File: src/rtl/range_frame_sequencer_pkg.sv
// rtl/range_frame_sequencer_pkg.sv - shared state encodings and sizing helpers for the frame sequencer
package range_frame_sequencer_pkg;

  // Replay FSM states
  typedef enum logic [1:0] {
    ST_IDLE       = 2'd0,
    ST_EMIT_FIRST = 2'd1,
    ST_EMIT       = 2'd2,
    ST_GAP        = 2'd3
  } rfseq_state_t;

  // FIFO entry is {last, data}
  function automatic int unsigned entry_width(input int unsigned width);
    return width + 1;
  endfunction

  // Width of a counter that must hold 0..depth inclusive
  function automatic int unsigned count_width(input int unsigned depth);
    return $clog2(depth) + 1;
  endfunction

endpackage

File: src/rtl/range_frame_sequencer_fifo.sv
// rtl/range_frame_sequencer_fifo.sv - synchronous FIFO of {last,data} entries with force-last on newest entry
module rf_sync_fifo
  import range_frame_sequencer_pkg::*;
#(
  parameter int unsigned DW    = 9,
  parameter int unsigned DEPTH = 16
) (
  input  logic                       clock,
  input  logic                       reset,
  input  logic                       push,
  input  logic [DW-1:0]              wdata,
  input  logic                       pop,
  input  logic                       force_last,
  output logic [DW-1:0]              rdata,
  output logic                       full,
  output logic                       empty,
  output logic [count_width(DEPTH)-1:0] count
);

  localparam int unsigned AW = $clog2(DEPTH);
  localparam int unsigned CW = count_width(DEPTH);
  localparam logic [CW-1:0] FULL_COUNT = CW'(DEPTH);

  logic [DW-1:0] r_mem [DEPTH];
  logic [AW-1:0] r_wr_ptr;
  logic [AW-1:0] r_rd_ptr;
  logic [CW-1:0] r_count;

  logic          w_wr;
  logic          w_rd;
  logic [AW-1:0] w_newest_ptr;

  // A push into a full FIFO is only accepted when a pop frees the slot the same cycle
  assign w_wr         = push & (~full | pop);
  assign w_rd         = pop & ~empty;
  assign w_newest_ptr = r_wr_ptr - AW'(1);

  assign full  = (r_count == FULL_COUNT);
  assign empty = (r_count == '0);
  assign count = r_count;
  assign rdata = r_mem[r_rd_ptr];

  // Pointer and occupancy bookkeeping
  always_ff @(posedge clock or posedge reset) begin
    if (reset) begin
      r_wr_ptr <= '0;
      r_rd_ptr <= '0;
      r_count  <= '0;
    end else begin
      if (w_wr) r_wr_ptr <= r_wr_ptr + AW'(1);
      if (w_rd) r_rd_ptr <= r_rd_ptr + AW'(1);
      case ({w_wr, w_rd})
        2'b10:   r_count <= r_count + CW'(1);
        2'b01:   r_count <= r_count - CW'(1);
        default: r_count <= r_count;
      endcase
    end
  end

  // Storage; force_last closes the frame held in the most recently written slot
  always_ff @(posedge clock) begin
    if (w_wr) r_mem[r_wr_ptr] <= wdata;
    if (force_last) r_mem[w_newest_ptr][DW-1] <= 1'b1;
  end

endmodule

File: src/rtl/range_frame_sequencer.sv
// rtl/range_frame_sequencer.sv - buffers whole frames and replays them as go/data/finish; RFSEQ_STATS_EN enables frame_count
module range_frame_sequencer
  import range_frame_sequencer_pkg::*;
#(
  parameter int unsigned WIDTH = 8,
  parameter int unsigned DEPTH = 16
) (
  input  logic             clock,
  input  logic             reset,
  input  logic [WIDTH-1:0] in_data,
  input  logic             in_valid,
  input  logic             in_last,
  output logic             in_ready,
  output logic [WIDTH-1:0] data_in,
  output logic             go,
  output logic             finish,
  output logic             busy,
  output logic             truncated,
  output logic [7:0]       frame_count
);

  localparam int unsigned EW = entry_width(WIDTH);
  localparam int unsigned PW = count_width(DEPTH);
  localparam logic [PW-1:0] FULL_COUNT = PW'(DEPTH);

  rfseq_state_t     r_state;
  rfseq_state_t     w_next_state;

  logic [PW-1:0]    r_pending;
  logic             r_ready_en;
  logic [WIDTH-1:0] r_data;
  logic             r_go;
  logic             r_finish;
  logic             r_truncated;

  logic [EW-1:0]    w_head;
  logic             w_head_last;
  logic [WIDTH-1:0] w_head_data;
  logic             w_full;
  logic             w_empty;
  logic [PW-1:0]    w_count;
  logic             w_push;
  logic             w_pop;
  logic             w_force;
  logic             w_pend_inc;
  logic             w_pend_dec;
  logic             w_load;
  logic             w_go_d;
  logic             w_finish_d;

  assign w_head_last = w_head[EW-1];
  assign w_head_data = w_head[WIDTH-1:0];
  assign in_ready    = r_ready_en & ~w_full;
  assign w_push      = in_valid & in_ready;

  // A full FIFO holding no complete frame can never drain, so close the open frame
  assign w_force    = (w_count == FULL_COUNT) & (r_pending == '0);
  assign w_pend_inc = (w_push & in_last) | w_force;
  assign w_pend_dec = w_pop & w_head_last;

  rf_sync_fifo #(
    .DW    (EW),
    .DEPTH (DEPTH)
  ) u_fifo (
    .clock      (clock),
    .reset      (reset),
    .push       (w_push),
    .wdata      ({in_last, in_data}),
    .pop        (w_pop),
    .force_last (w_force),
    .rdata      (w_head),
    .full       (w_full),
    .empty      (w_empty),
    .count      (w_count)
  );

  // Input side opens one edge after reset is released
  always_ff @(posedge clock or posedge reset) begin
    if (reset) r_ready_en <= 1'b0;
    else       r_ready_en <= 1'b1;
  end

  // Complete frames currently buffered, plus the sticky truncation flag
  always_ff @(posedge clock or posedge reset) begin
    if (reset) begin
      r_pending   <= '0;
      r_truncated <= 1'b0;
    end else begin
      case ({w_pend_inc, w_pend_dec})
        2'b10:   r_pending <= r_pending + PW'(1);
        2'b01:   r_pending <= r_pending - PW'(1);
        default: r_pending <= r_pending;
      endcase
      if (w_force) r_truncated <= 1'b1;
    end
  end

  // FSM state register
  always_ff @(posedge clock or posedge reset) begin
    if (reset) r_state <= ST_IDLE;
    else       r_state <= w_next_state;
  end

  // FSM next-state logic
  always_comb begin
    w_next_state = r_state;
    case (r_state)
      ST_IDLE:       if (r_pending != '0) w_next_state = ST_EMIT_FIRST;
      ST_EMIT_FIRST: w_next_state = ST_EMIT;
      ST_EMIT:       if (w_head_last) w_next_state = ST_GAP;
      ST_GAP:        w_next_state = (r_pending != '0) ? ST_EMIT_FIRST : ST_IDLE;
      default:       w_next_state = ST_IDLE;
    endcase
  end

  // FSM outputs: a 1-sample frame is left in place by EMIT_FIRST so EMIT replays it with finish
  always_comb begin
    w_pop      = 1'b0;
    w_load     = 1'b0;
    w_go_d     = 1'b0;
    w_finish_d = 1'b0;
    case (r_state)
      ST_EMIT_FIRST: begin
        w_load = 1'b1;
        w_go_d = 1'b1;
        w_pop  = ~w_head_last & ~w_empty;
      end
      ST_EMIT: begin
        w_load     = 1'b1;
        w_finish_d = w_head_last;
        w_pop      = ~w_empty;
      end
      default: begin
        w_load = 1'b0;
      end
    endcase
  end

  // Registered stream towards RangeFinder; data holds between frames
  always_ff @(posedge clock or posedge reset) begin
    if (reset) begin
      r_data   <= '0;
      r_go     <= 1'b0;
      r_finish <= 1'b0;
    end else begin
      r_go     <= w_go_d;
      r_finish <= w_finish_d;
      if (w_load) r_data <= w_head_data;
    end
  end

  assign data_in   = r_data;
  assign go        = r_go;
  assign finish    = r_finish;
  assign busy      = (r_state != ST_IDLE);
  assign truncated = r_truncated;

`ifdef RFSEQ_STATS_EN
  logic [7:0] r_frame_count;

  // Count every cycle that presents a frame's final sample
  always_ff @(posedge clock or posedge reset) begin
    if (reset)         r_frame_count <= 8'd0;
    else if (r_finish) r_frame_count <= r_frame_count + 8'd1;
  end

  assign frame_count = r_frame_count;
`else
  assign frame_count = 8'd0;
`endif

endmodule
File: config.mk
export PLATFORM = ihp-sg13g2
export DESIGN_NAME = range_frame_sequencer
export DESIGN_NICKNAME = d
export VERILOG_FILES = /design/src/rtl/range_frame_sequencer_pkg.sv /design/src/rtl/range_frame_sequencer_fifo.sv /design/src/rtl/range_frame_sequencer.sv
export SDC_FILE = /design/constraint.sdc
export NUM_CORES = 1
export LEC_CHECK = 0
export BUFFER_PORTS_ARGS = -buffer_cell sg13g2_buf_2
export CORE_UTILIZATION = 44
export DETAILED_ROUTE_END_ITERATION = 8
export PLACE_DENSITY = 0.77
export SLEW_MARGIN = 20
export SYNTH_ARGS = -nofsm -noshare
export SYNTH_HDL_FRONTEND = slang
export SYNTH_SLANG_ARGS = --single-unit
File: constraint.sdc
create_clock -name clock -period 1.5 [get_ports clock]
set_input_delay 0.3 -clock clock [delete_from_list [all_inputs] [get_ports clock]]
set_output_delay 0.3 -clock clock [all_outputs]
set_load 0.005 [all_outputs]
==> results of run 1 <==
[routing by layer]
metal	GRT usage, %	part of all wire [%]	vias up
Metal1	-	-	2801
Metal2	18.4	55	2507
Metal3	11.5	43	93
Metal4	0.133	2.3	3
Metal5	0	0.088	-
[worst max-delay path, stage by stage (launching register included)]
cell	delay, ns
dfrbpq_2	0.19
nor4_2	0.22
buf_2	0.14
and4_2	0.27
buf_1	0.12
mux2_2	0.14
nand2b_2	0.10
nor2b_1	0.10
mux2_1	0.18
[worst max-delay path by stage]
stage / startpoint / endpoint / slack, ns / cells past startpoint
global placement: u_fifo.count[0]$_DFFE_PP0P_ / u_fifo.r_mem[4][0]$_DFFE_PP_ / -0.01 / 8
detailed placement: u_fifo.count[0]$_DFFE_PP0P_ / u_fifo.r_mem[4][3]$_DFFE_PP_ / -0.02 / 8
finish: u_fifo.count[0]$_DFFE_PP0P_ / u_fifo.r_mem[0][8]$_DFFE_PP_ / -0.06 / 8
global route: u_fifo.count[0]$_DFFE_PP0P_ / u_fifo.r_mem[0][5]$_DFFE_PP_ / -0.13 / 7
floorplan: u_fifo.count[0]$_DFFE_PP0P_ / u_fifo.r_mem[1][8]$_DFFE_PP_ / 0.04 / 8
CTS: r_pending[0]$_DFFE_PP0P_ / u_fifo.r_mem[4][7]$_DFFE_PP_ / 0.002 / 8
[per-stage QoR]
step,std cells,util [%],power (W)
floorplan,771,-,0.0139
global placement,811,49.1,0.0149
detailed placement,811,49.1,0.0151
CTS,878,53.8,0.0198
global route,907,55.6,0.0208
finish,907,55.6,0.0200
[state kept, by name, summed over array words and instances, names as in the netlist, 2 cells and up]
register / count
u_fifo.r_wr_ptr: 4
r_pending: 5
u_fifo.r_rd_ptr: 4
u_fifo.r_mem: 144
u_fifo.count: 5
r_state: 2
data_in: 8
[layout by cell type (no fill, tap or decap), types with 2 or more instances in the layout]
cell / instances
dfrbpq_1: 175
mux2_1: 162
tiehi: 145
buf_1: 63
buf_8: 60
mux4_1: 43
buf_2: 42
inv_1: 27
nand2_1: 22
buf_16: 18
nor2_1: 17
xnor2_1: 16
a21oi_1: 9
o21ai_1: 8
nand3_1: 8
nor2_2: 8
tielo: 8
and2_1: 7
nand2_2: 7
buf_4: 7
nand2b_1: 6
nor3_1: 6
nor4_2: 4
nor2b_1: 4
nand4_1: 4
and2_2: 4
nor4_1: 3
xor2_1: 3
a21oi_2: 2
and3_2: 2
nor3_2: 2
a21o_2: 2
or4_1: 2
[what timing repair did]
| item | CTS | global route |
|---|---|---|
| hold buffers | 0 | 0 |
| gates resized for setup | 7 | 63 |
| setup buffers | 2 | 30 |
| pin swaps | 2 | 14 |
| endpoints found under the setup margin | 19 | 134 |
[power by group through the flow]
stage               Sequential [W]  Clock [W]  Combinational [W]
finish                      0.0101    0.00473            0.00521
global route                0.0103    0.00499            0.00557
CTS                         0.0101    0.00475            0.00500
detailed placement          0.0101          0            0.00494
global placement            0.0101          0            0.00482
floorplan                  0.00974          0            0.00417
[kinds of logic after synthesis]
logic type             count (synthesis)  synth area share (%)
multiplexers                         206                  29.6
flip-flops                           176                  55.5
AND/OR/NAND/NOR                      113                  6.57
buffers and inverters                 81                  4.94
AO/OA/AOI/OAI                         23                  1.47
XOR/XNOR                              19                  1.78
other                                  2                0.0935
[cells in the mapped netlist, drive strengths merged (7+ instances only)]
library cell and number:
nand2b 7, and2 11, inv 11, nand3 8
nand2 29, buf 70, nor3 8, nor2 25
a21oi 11, dfrbpq 176, xnor2 16, mux2 163
o21ai 8, nor4 7, mux4 43
[layout make-up]
class	instances	area, µm²
Fill cell	1718	15400
Sequential cell	176	8620
Multi-Input combinational cell	361	6220
Timing Repair Buffer	141	1670
Clock buffer	49	1500
Tie cell	153	1110
Clock inverter	16	87.1
Inverter	11	59.9
==> impl_results.md, run 1 <==
* Outcome: finished, violations left
* Violated checks: fanout limit, setup timing
* Switching share of power at 21.5%
* IO buf count at 24
* R2R setup slack at -0.06 ns
* Yosys Warn Count at 1
* CTS sink count at 176
* Fin nets at 905
* Cell count of the worst hold path at 3
* Max-fanout violation count at 1
* Initial DRC Count at 257
* CP max FO at 7
* HP Start: in_data[5]
* Metal2 wire length at 14900 µm
* Mapped Area at 15500 µm²
* Starting Density at 44.8%
* Final ANT Viol Nets at 0
* Finished Cell Area at 19300 µm²
* Clk network pwr share at 23.6%
* Slew HR at 88.8%
* Clock Tree Root: buf_8
* Worst-path clk slew at 0.03 ns
* GRT Total Usage at 7.34%
* RSZ-0062 raised after global routing: yes
* Worst setup EP type: flop
* Share of layout cells above drive strength 1 at 18.0%
* Total vias in the final route at 5404
* Metal3 WL post-DR at 11700 µm
* Primary FF master, synth: dfrbpq_1
* Metal4 wire length at 627 µm
* Worst-Skew Late Latency at 0.38 ns
* Leak at 1120 nW
* Initial antenna violation count at 0
* Yosys reg bits at 176
* Die area at 49700 µm²
* Worst EP required at 1.77 ns
* Core Rows at 49
* N_taps at 0
* Max-cap violations at 0
* Top cells by area, synth: dfrbpq_1, mux2_1, mux4_1, buf_2, buf_4
* Peak VDD IR at 10.3 mV
* Yosys top cell area share at 55.5%
* Sequential area share after synthesis at 55.5%
* Comb power frac at 26.0%
* Reg2Reg Depth at 8
* Post-DP HPWL at 18600 µm
* Yosys cell types at 35
* Setup Skew at 0.0306 ns
* WP data arrival at 1.82 ns
* Pwr dens at 1040 nW/µm²
* CORE AREA at 34700 µm²
* Slew at the pin closest to its max-slew limit at 0.282 ns
* Flop pwr share at 50.4%
* # IOs at 33
* # diodes at 0
* Die Span X at 223 µm
* Vias per inst at 5.96
* WHS at 0.207 ns
* WHS Endpoint: u_fifo.r_mem[8][5]$_DFFE_PP_
* Internal at 0.0157 W
* Crit path launch type: flop
* Pin count of the biggest net entering global routing at 17
* Gpl congestion at 0.441
* First-pass GRT wire length at 40800 µm
* Fin crit share at 104%
* Worst setup path category: reg -> reg
* Dpl ws at -0.0223 ns
* Mean Syn Cell Area at 25.0 µm²
* Final setup margin at -0.0587 ns
* CTS buffer count at 49
* Final setup violation count at 25
* Reg2reg start: u_fifo.count[0]$_DFFE_PP0P_
* Tmin final at 1.56 ns
* Net switching power at 0.00431 W
* Grt ovf at 0
* HP Class: in -> reg
* H-tree lvl count at 5
* DR pass1 iterations at 4
* DRT Wirelength at 27300 µm
* Die height at 223 µm
* Final hold violations at 0
* Sum of negative setup slack at -0.458 ns
* RR Endpoint: u_fifo.r_mem[0][8]$_DFFE_PP_
* Post-DP Area at 17000 µm²
* Peak Freq at 0.642 GHz
* CTS Buffer Depth at 3
* Fin. max-slew vios at 0
* Area grow syn2layout at 24.2%
* Drc violations at 0
* CTS tree: built
* Vias in the first global route at 5657
* Cell taking the most area after synthesis: dfrbpq_1
* Cells after Synth at 620
* Wire per inst at 30.1 µm
(Power assumes the default switching activity.)
==> run 2, diff against run 1 <==
--- a/config.mk
+++ b/config.mk
@@ -7,6 +7,7 @@
 export LEC_CHECK = 0
 export BUFFER_PORTS_ARGS = -buffer_cell sg13g2_buf_2
 export CORE_UTILIZATION = 44
+export CTS_BUF_LIST = sg13g2_buf_2 sg13g2_buf_4 sg13g2_buf_8
 export DETAILED_ROUTE_END_ITERATION = 8
 export PLACE_DENSITY = 0.77
 export SLEW_MARGIN = 20
==> run 2 against run 1 <==
Net effect:
- the run ends with fanout limit unresolved
- critical path type unchanged
- critical endpoint is now u_fifo.r_mem[0][7]$_DFFE_PP_
- power decreased by 5.1%
- worst setup slack improved by 0.086 ns
- die area unchanged
==> impl_results.md, run 2 (synthesized netlist as in run 1, its figures left out) <==
* Outcome: finished, violations left
* Violated checks: fanout limit
* Comb power frac at 26.8%
* H-tree lvl count at 5
* Worst setup path category: reg -> reg
* Slew at the pin closest to its max-slew limit at 0.271 ns
* Initial antenna violation count at 0
* Share of layout cells above drive strength 1 at 16.6%
* Slew HR at 89.2%
* CTS tree: built
* CORE AREA at 34700 µm²
* Largest register FFs at 144
* Gpl congestion at 0.441
* DRT Wirelength at 27000 µm
* Grt ovf at 0
* Post-DP Area at 17000 µm²
* Finished Cell Area at 18500 µm²
* Top Metal Used: Metal4
* Internal at 0.0149 W
* Fin crit share at 98.2%
* Die Span X at 223 µm
* Sum of negative setup slack at 0 ns
* Metal2 wire length at 15000 µm
* WP data arrival at 1.65 ns
* Post-DP HPWL at 18600 µm
* Fin nets at 884
* Crit path launch type: flop
* RSZ-0062 raised after global routing: yes
* Register area at 8620 µm²
* Reg2Reg Depth at 7
* Final setup margin at 0.0273 ns
* Dpl ws at -0.0223 ns
* CTS sink count at 176
* Pin count of the biggest net entering global routing at 17
* DR pass1 iterations at 4
* Peak VDD IR at 9.03 mV
* Vias in the first global route at 5635
* # hold bufs at CTS at 0
* Die area at 49700 µm²
* Initial DRC Count at 246
* Max-fanout violation count at 1
* Core Rows at 49
* Clock Tree Root: buf_8
* IO buf count at 24
* # IOs at 33
* N_taps at 0
* Area occupied by multi-input gates at 6190 µm²
* CTS buffer count at 49
* Leak at 1140 nW
* CTS Buffer Depth at 3
* Net switching power at 0.00414 W
* Switching share of power at 21.8%
* Top reg by flops: u_fifo.r_mem
* Worst setup EP type: flop
* Layout fillers at 1782
* HP Class: reg -> reg
* Starting Density at 44.8%
* CP max FO at 8
* Most frequent cells in the layout: dfrbpq_1, mux2_1, tiehi, buf_8, buf_2
* Wire per inst at 30.5 µm
* Worst EP required at 1.68 ns
* Pwr dens at 1030 nW/µm²
* Flop pwr share at 53.1%
* Max-cap violations at 0
* Most common cell after layout, fill and taps aside: dfrbpq_1
* Vias per inst at 5.93
* Final ANT Viol Nets at 0
* Worst-Skew Late Latency at 0.30 ns
* Area grow syn2layout at 19.2%
* Cell count of the worst hold path at 1
* Clk network pwr share at 20.1%
* Worst-path clk slew at 0.03 ns
* GRT Total Usage at 7.38%
* Metal3 WL post-DR at 11500 µm
* Die height at 223 µm
* Tmin final at 1.47 ns
* Drc violations at 0
* Fin. max-slew vios at 0
* Metal4 wire length at 504 µm
* Total vias in the final route at 5256
* # diodes at 0
* Setup Skew at 0.00556 ns
* Peak Freq at 0.679 GHz
* Final setup violation count at 0
* Final hold violations at 0
* First-pass GRT wire length at 41000 µm
run 2: layout make-up:
cell class / instances / area share, %
flip-flops and latches: 176 / 46.6
clock inverters: 16 / 0.471
tie cells: 153 / 6.00
repair buffers: 120 / 6.90
multi-input cells: 361 / 33.5
clock buffers: 49 / 6.25
inverters: 11 / 0.324
run 2: critical path, cell delays in order, from the launching register on:
cell and delay [ns]:
dfrbpq_2 0.19, nor4_2 0.24, and4_2 0.29, buf_2 0.11
nor2_2 0.05, nor4_2 0.16, buf_8 0.15, mux2_1 0.17
run 2: path summary, 6_finish.rpt:
| kind | slack, ns | from | to |
|---|---|---|---|
| hold reg to reg | 0.28 | r_pending[4]$_DFFE_PP0P_ | r_pending[4]$_DFFE_PP0P_ |
| min in group asynchronous | 0.37 | reset | u_fifo.count[3]$_DFFE_PP0P_ |
| max in group asynchronous | 0.82 | reset | r_pending[0]$_DFFE_PP0P_ |
| hold / removal | 0.28 | r_pending[4]$_DFFE_PP0P_ | r_pending[4]$_DFFE_PP0P_ |
| setup reg to reg | 0.03 | u_fifo.count[0]$_DFFE_PP0P_ | u_fifo.r_mem[0][7]$_DFFE_PP_ |
| setup / recovery | 0.03 | u_fifo.count[0]$_DFFE_PP0P_ | u_fifo.r_mem[0][7]$_DFFE_PP_ |
run 2: metrics by stage:
step           hold slack (ns)  std cells  total power [W]  util [%]
3_5_place_dp             0.272        811           0.0151      49.1
6_report                 0.281        886           0.0190      53.4
4_1_cts                  0.252        879           0.0189      52.8
2_1_floorplan            0.260        771           0.0139         -
3_3_place_gp             0.272        811           0.0149      49.1
5_1_grt                  0.262        886           0.0198      53.4
run 2: power by group through the flow:
stage | clock, W | combinational, W | sequential [W]
after global placement | 0 | 0.00482 | 0.0101
after floorplan | 0 | 0.00417 | 0.00974
after CTS | 0.00384 | 0.00500 | 0.0101
final | 0.00382 | 0.00509 | 0.0101
after detailed placement | 0 | 0.00494 | 0.0101
after global routing | 0.00406 | 0.00545 | 0.0103
run 2: timing repair:
action,4_1_cts,5_1_grt
gates resized for setup,6,33
pin swaps,2,10
setup buffers,3,10
endpoints found under the setup margin,18,142
run 2: routing by layer:
metal	global-route usage [%]	up-vias
Metal4	0.133	0
Metal2	18.7	2411
Metal1	-	2758
Metal3	11.4	87
Metal5	0	-
==> run 3, diff against run 2 <==
--- a/config.mk
+++ b/config.mk
@@ -6,6 +6,7 @@
 export NUM_CORES = 1
 export LEC_CHECK = 0
 export BUFFER_PORTS_ARGS = -buffer_cell sg13g2_buf_2
+export CORE_ASPECT_RATIO = 1.5
 export CORE_UTILIZATION = 44
 export CTS_BUF_LIST = sg13g2_buf_2 sg13g2_buf_4 sg13g2_buf_8
 export DETAILED_ROUTE_END_ITERATION = 8
==> run 3 against run 2 <==
Net effect:
- the run ends with fanout limit, setup timing unresolved
- register-to-register slack worse by 0.06 ns
- core utilization up 0.86 points
- sequential share of layout area down 0.65 points
- largest cell class unchanged
- largest power group unchanged
==> impl_results.md, run 3 (synthesized netlist as in run 1, its figures left out) <==
* Initial antenna violation count at 0
* Crit path launch type: flop
* Vias in the first global route at 5523
* Worst-path clk slew at 0.03 ns
* Core Rows at 60
* DRT Wirelength at 26400 µm
* Total vias in the final route at 5352
* CTS sink count at 176
* Worst setup path category: reg -> reg
* Pin count of the biggest net entering global routing at 17
* Max-fanout violation count at 1
* Final hold violations at 0
* Fin crit share at 102%
* DR pass1 iterations at 4
* CP max FO at 7
* Fin nets at 895
* Outcome: finished, violations left
* Initial DRC Count at 259
* Largest register FFs at 144
* Final setup violation count at 25
* Clock Tree Root: buf_8
* Post-DP Area at 17100 µm²
* Finished Core Util at 54.2%
* Wire per inst at 29.5 µm
* CTS buffer count at 49
* IO buf count at 24
* Starting Density at 44.8%
* Post-DP HPWL at 19200 µm
* Finished Cell Area at 18800 µm²
* GRT Total Usage at 7.10%
* Violated checks: fanout limit, setup timing
* Worst-Skew Late Latency at 0.30 ns
* Slew HR at 87.8%
* HP Class: reg -> reg
* Fin. max-slew vios at 0
* Top reg by flops: u_fifo.r_mem
* # diodes at 0
* RSZ-0062 raised after global routing: yes
* # hold bufs at CTS at 0
* Die area at 49900 µm²
* Max-cap violations at 0
* First-pass GRT wire length at 39700 µm
* Leak at 1130 nW
* H-tree lvl count at 5
* N_taps at 0
* Die height at 265 µm
* # IOs at 33
* Setup Skew at 0.00727 ns
* Most frequent cells in the layout: dfrbpq_1, mux2_1, tiehi, buf_8, buf_2
* Tot Pwr at 0.0191 W
* Die Span X at 188 µm
* Grt ovf at 0
* CTS Buffer Depth at 3
* Pwr dens at 1020 nW/µm²
* Tmin final at 1.53 ns
* Worst EP required at 1.68 ns
* Worst setup EP type: flop
* Share of layout cells above drive strength 1 at 19.1%
* Slew at the pin closest to its max-slew limit at 0.306 ns
* Final setup margin at -0.0323 ns
* Vias per inst at 5.97
* Area grow syn2layout at 20.9%
* CTS tree: built
* CORE AREA at 34600 µm²
* Peak VDD IR at 10.9 mV
* WP data arrival at 1.72 ns
* Gpl congestion at 0.471
* Final ANT Viol Nets at 0
* Peak Freq at 0.653 GHz
* Drc violations at 0
* Most common cell after layout, fill and taps aside: dfrbpq_1
-- run 3: changes by cell type in the layout (fill, tap and decap cells not counted), moves of 2 or more --
| cell | change |
|---|---|
| and2_1 | -5 |
| and2_2 | +5 |
| buf_2 | -2 |
| buf_4 | +6 |
| buf_8 | +6 |
| dfrbpq_1 | -2 |
| dfrbpq_2 | +2 |
| nor2_1 | -7 |
| nor2_2 | +7 |
| nor4_1 | -2 |
| nor4_2 | +2 |
-- run 3: timing repair --
| action | in CTS | in global routing |
|---|---|---|
| gates resized for setup | 8 | 66 |
| setup buffers | 7 | 12 |
| endpoints found under the setup margin | 72 | 151 |
| pin swaps | 4 | 19 |
-- run 3: path summary, 6_finish.rpt --
check	startpoint	to	cells past startpoint	slack (ns)
min in group asynchronous	reset	u_fifo.count[0]$_DFFE_PP0P_	2	0.32
hold / removal	r_pending[4]$_DFFE_PP0P_	r_pending[4]$_DFFE_PP0P_	1	0.28
max in group asynchronous	reset	data_in[3]$_DFFE_PP0P_	3	0.80
setup / recovery	u_fifo.count[2]$_DFFE_PP0P_	u_fifo.r_mem[12][7]$_DFFE_PP_	9	-0.03
setup reg to reg	u_fifo.count[2]$_DFFE_PP0P_	u_fifo.r_mem[12][7]$_DFFE_PP_	9	-0.03
hold reg to reg	r_pending[4]$_DFFE_PP0P_	r_pending[4]$_DFFE_PP0P_	1	0.28
-- run 3: cell type report --
type,instances,area [µm²]
Clock buffer,49,1160
Clock inverter,16,87.1
Fill cell,1778,15800
Inverter,11,59.9
Multi-Input combinational cell,361,6240
Sequential cell,176,8630
Tie cell,153,1110
Timing Repair Buffer,131,1500
-- run 3: metrics by stage --
| step | TNS, ns | std cells | hold WS, ns | setup WS [ns] |
|---|---|---|---|---|
| finish | -0.290 | 897 | 0.282 | -0.0323 |
| CTS | -0.0809 | 888 | 0.287 | -0.0143 |
| global route | -6.62 | 897 | 0.291 | -0.149 |
| global placement | -0.00369 | 816 | 0.276 | -0.00366 |
| detailed placement | -0.955 | 816 | 0.279 | -0.0499 |
| floorplan | 0 | 771 | 0.260 | 0.0435 |
-- run 3: report_power, final --
part           internal (W)  switching [W]
registers           0.00924       0.000841
logic               0.00327        0.00198
clock network       0.00242        0.00138
total                0.0149        0.00420
-- run 3: per-layer routing --
metal | GRT usage [%] | wire [µm]
Metal5 | 0 | 22
Metal4 | 0.117 | 640
Metal3 | 9.50 | 9910
Metal2 | 20.1 | 15800
-- run 3: critical path: stages (launching register included) --
cell      delay, ns
dfrbpq_2       0.19
nor4_2         0.19
buf_2          0.13
nand4_1        0.16
buf_2          0.16
nor2_2         0.09
a21oi_1        0.09
nor2_2         0.12
buf_8          0.12
mux2_1         0.16
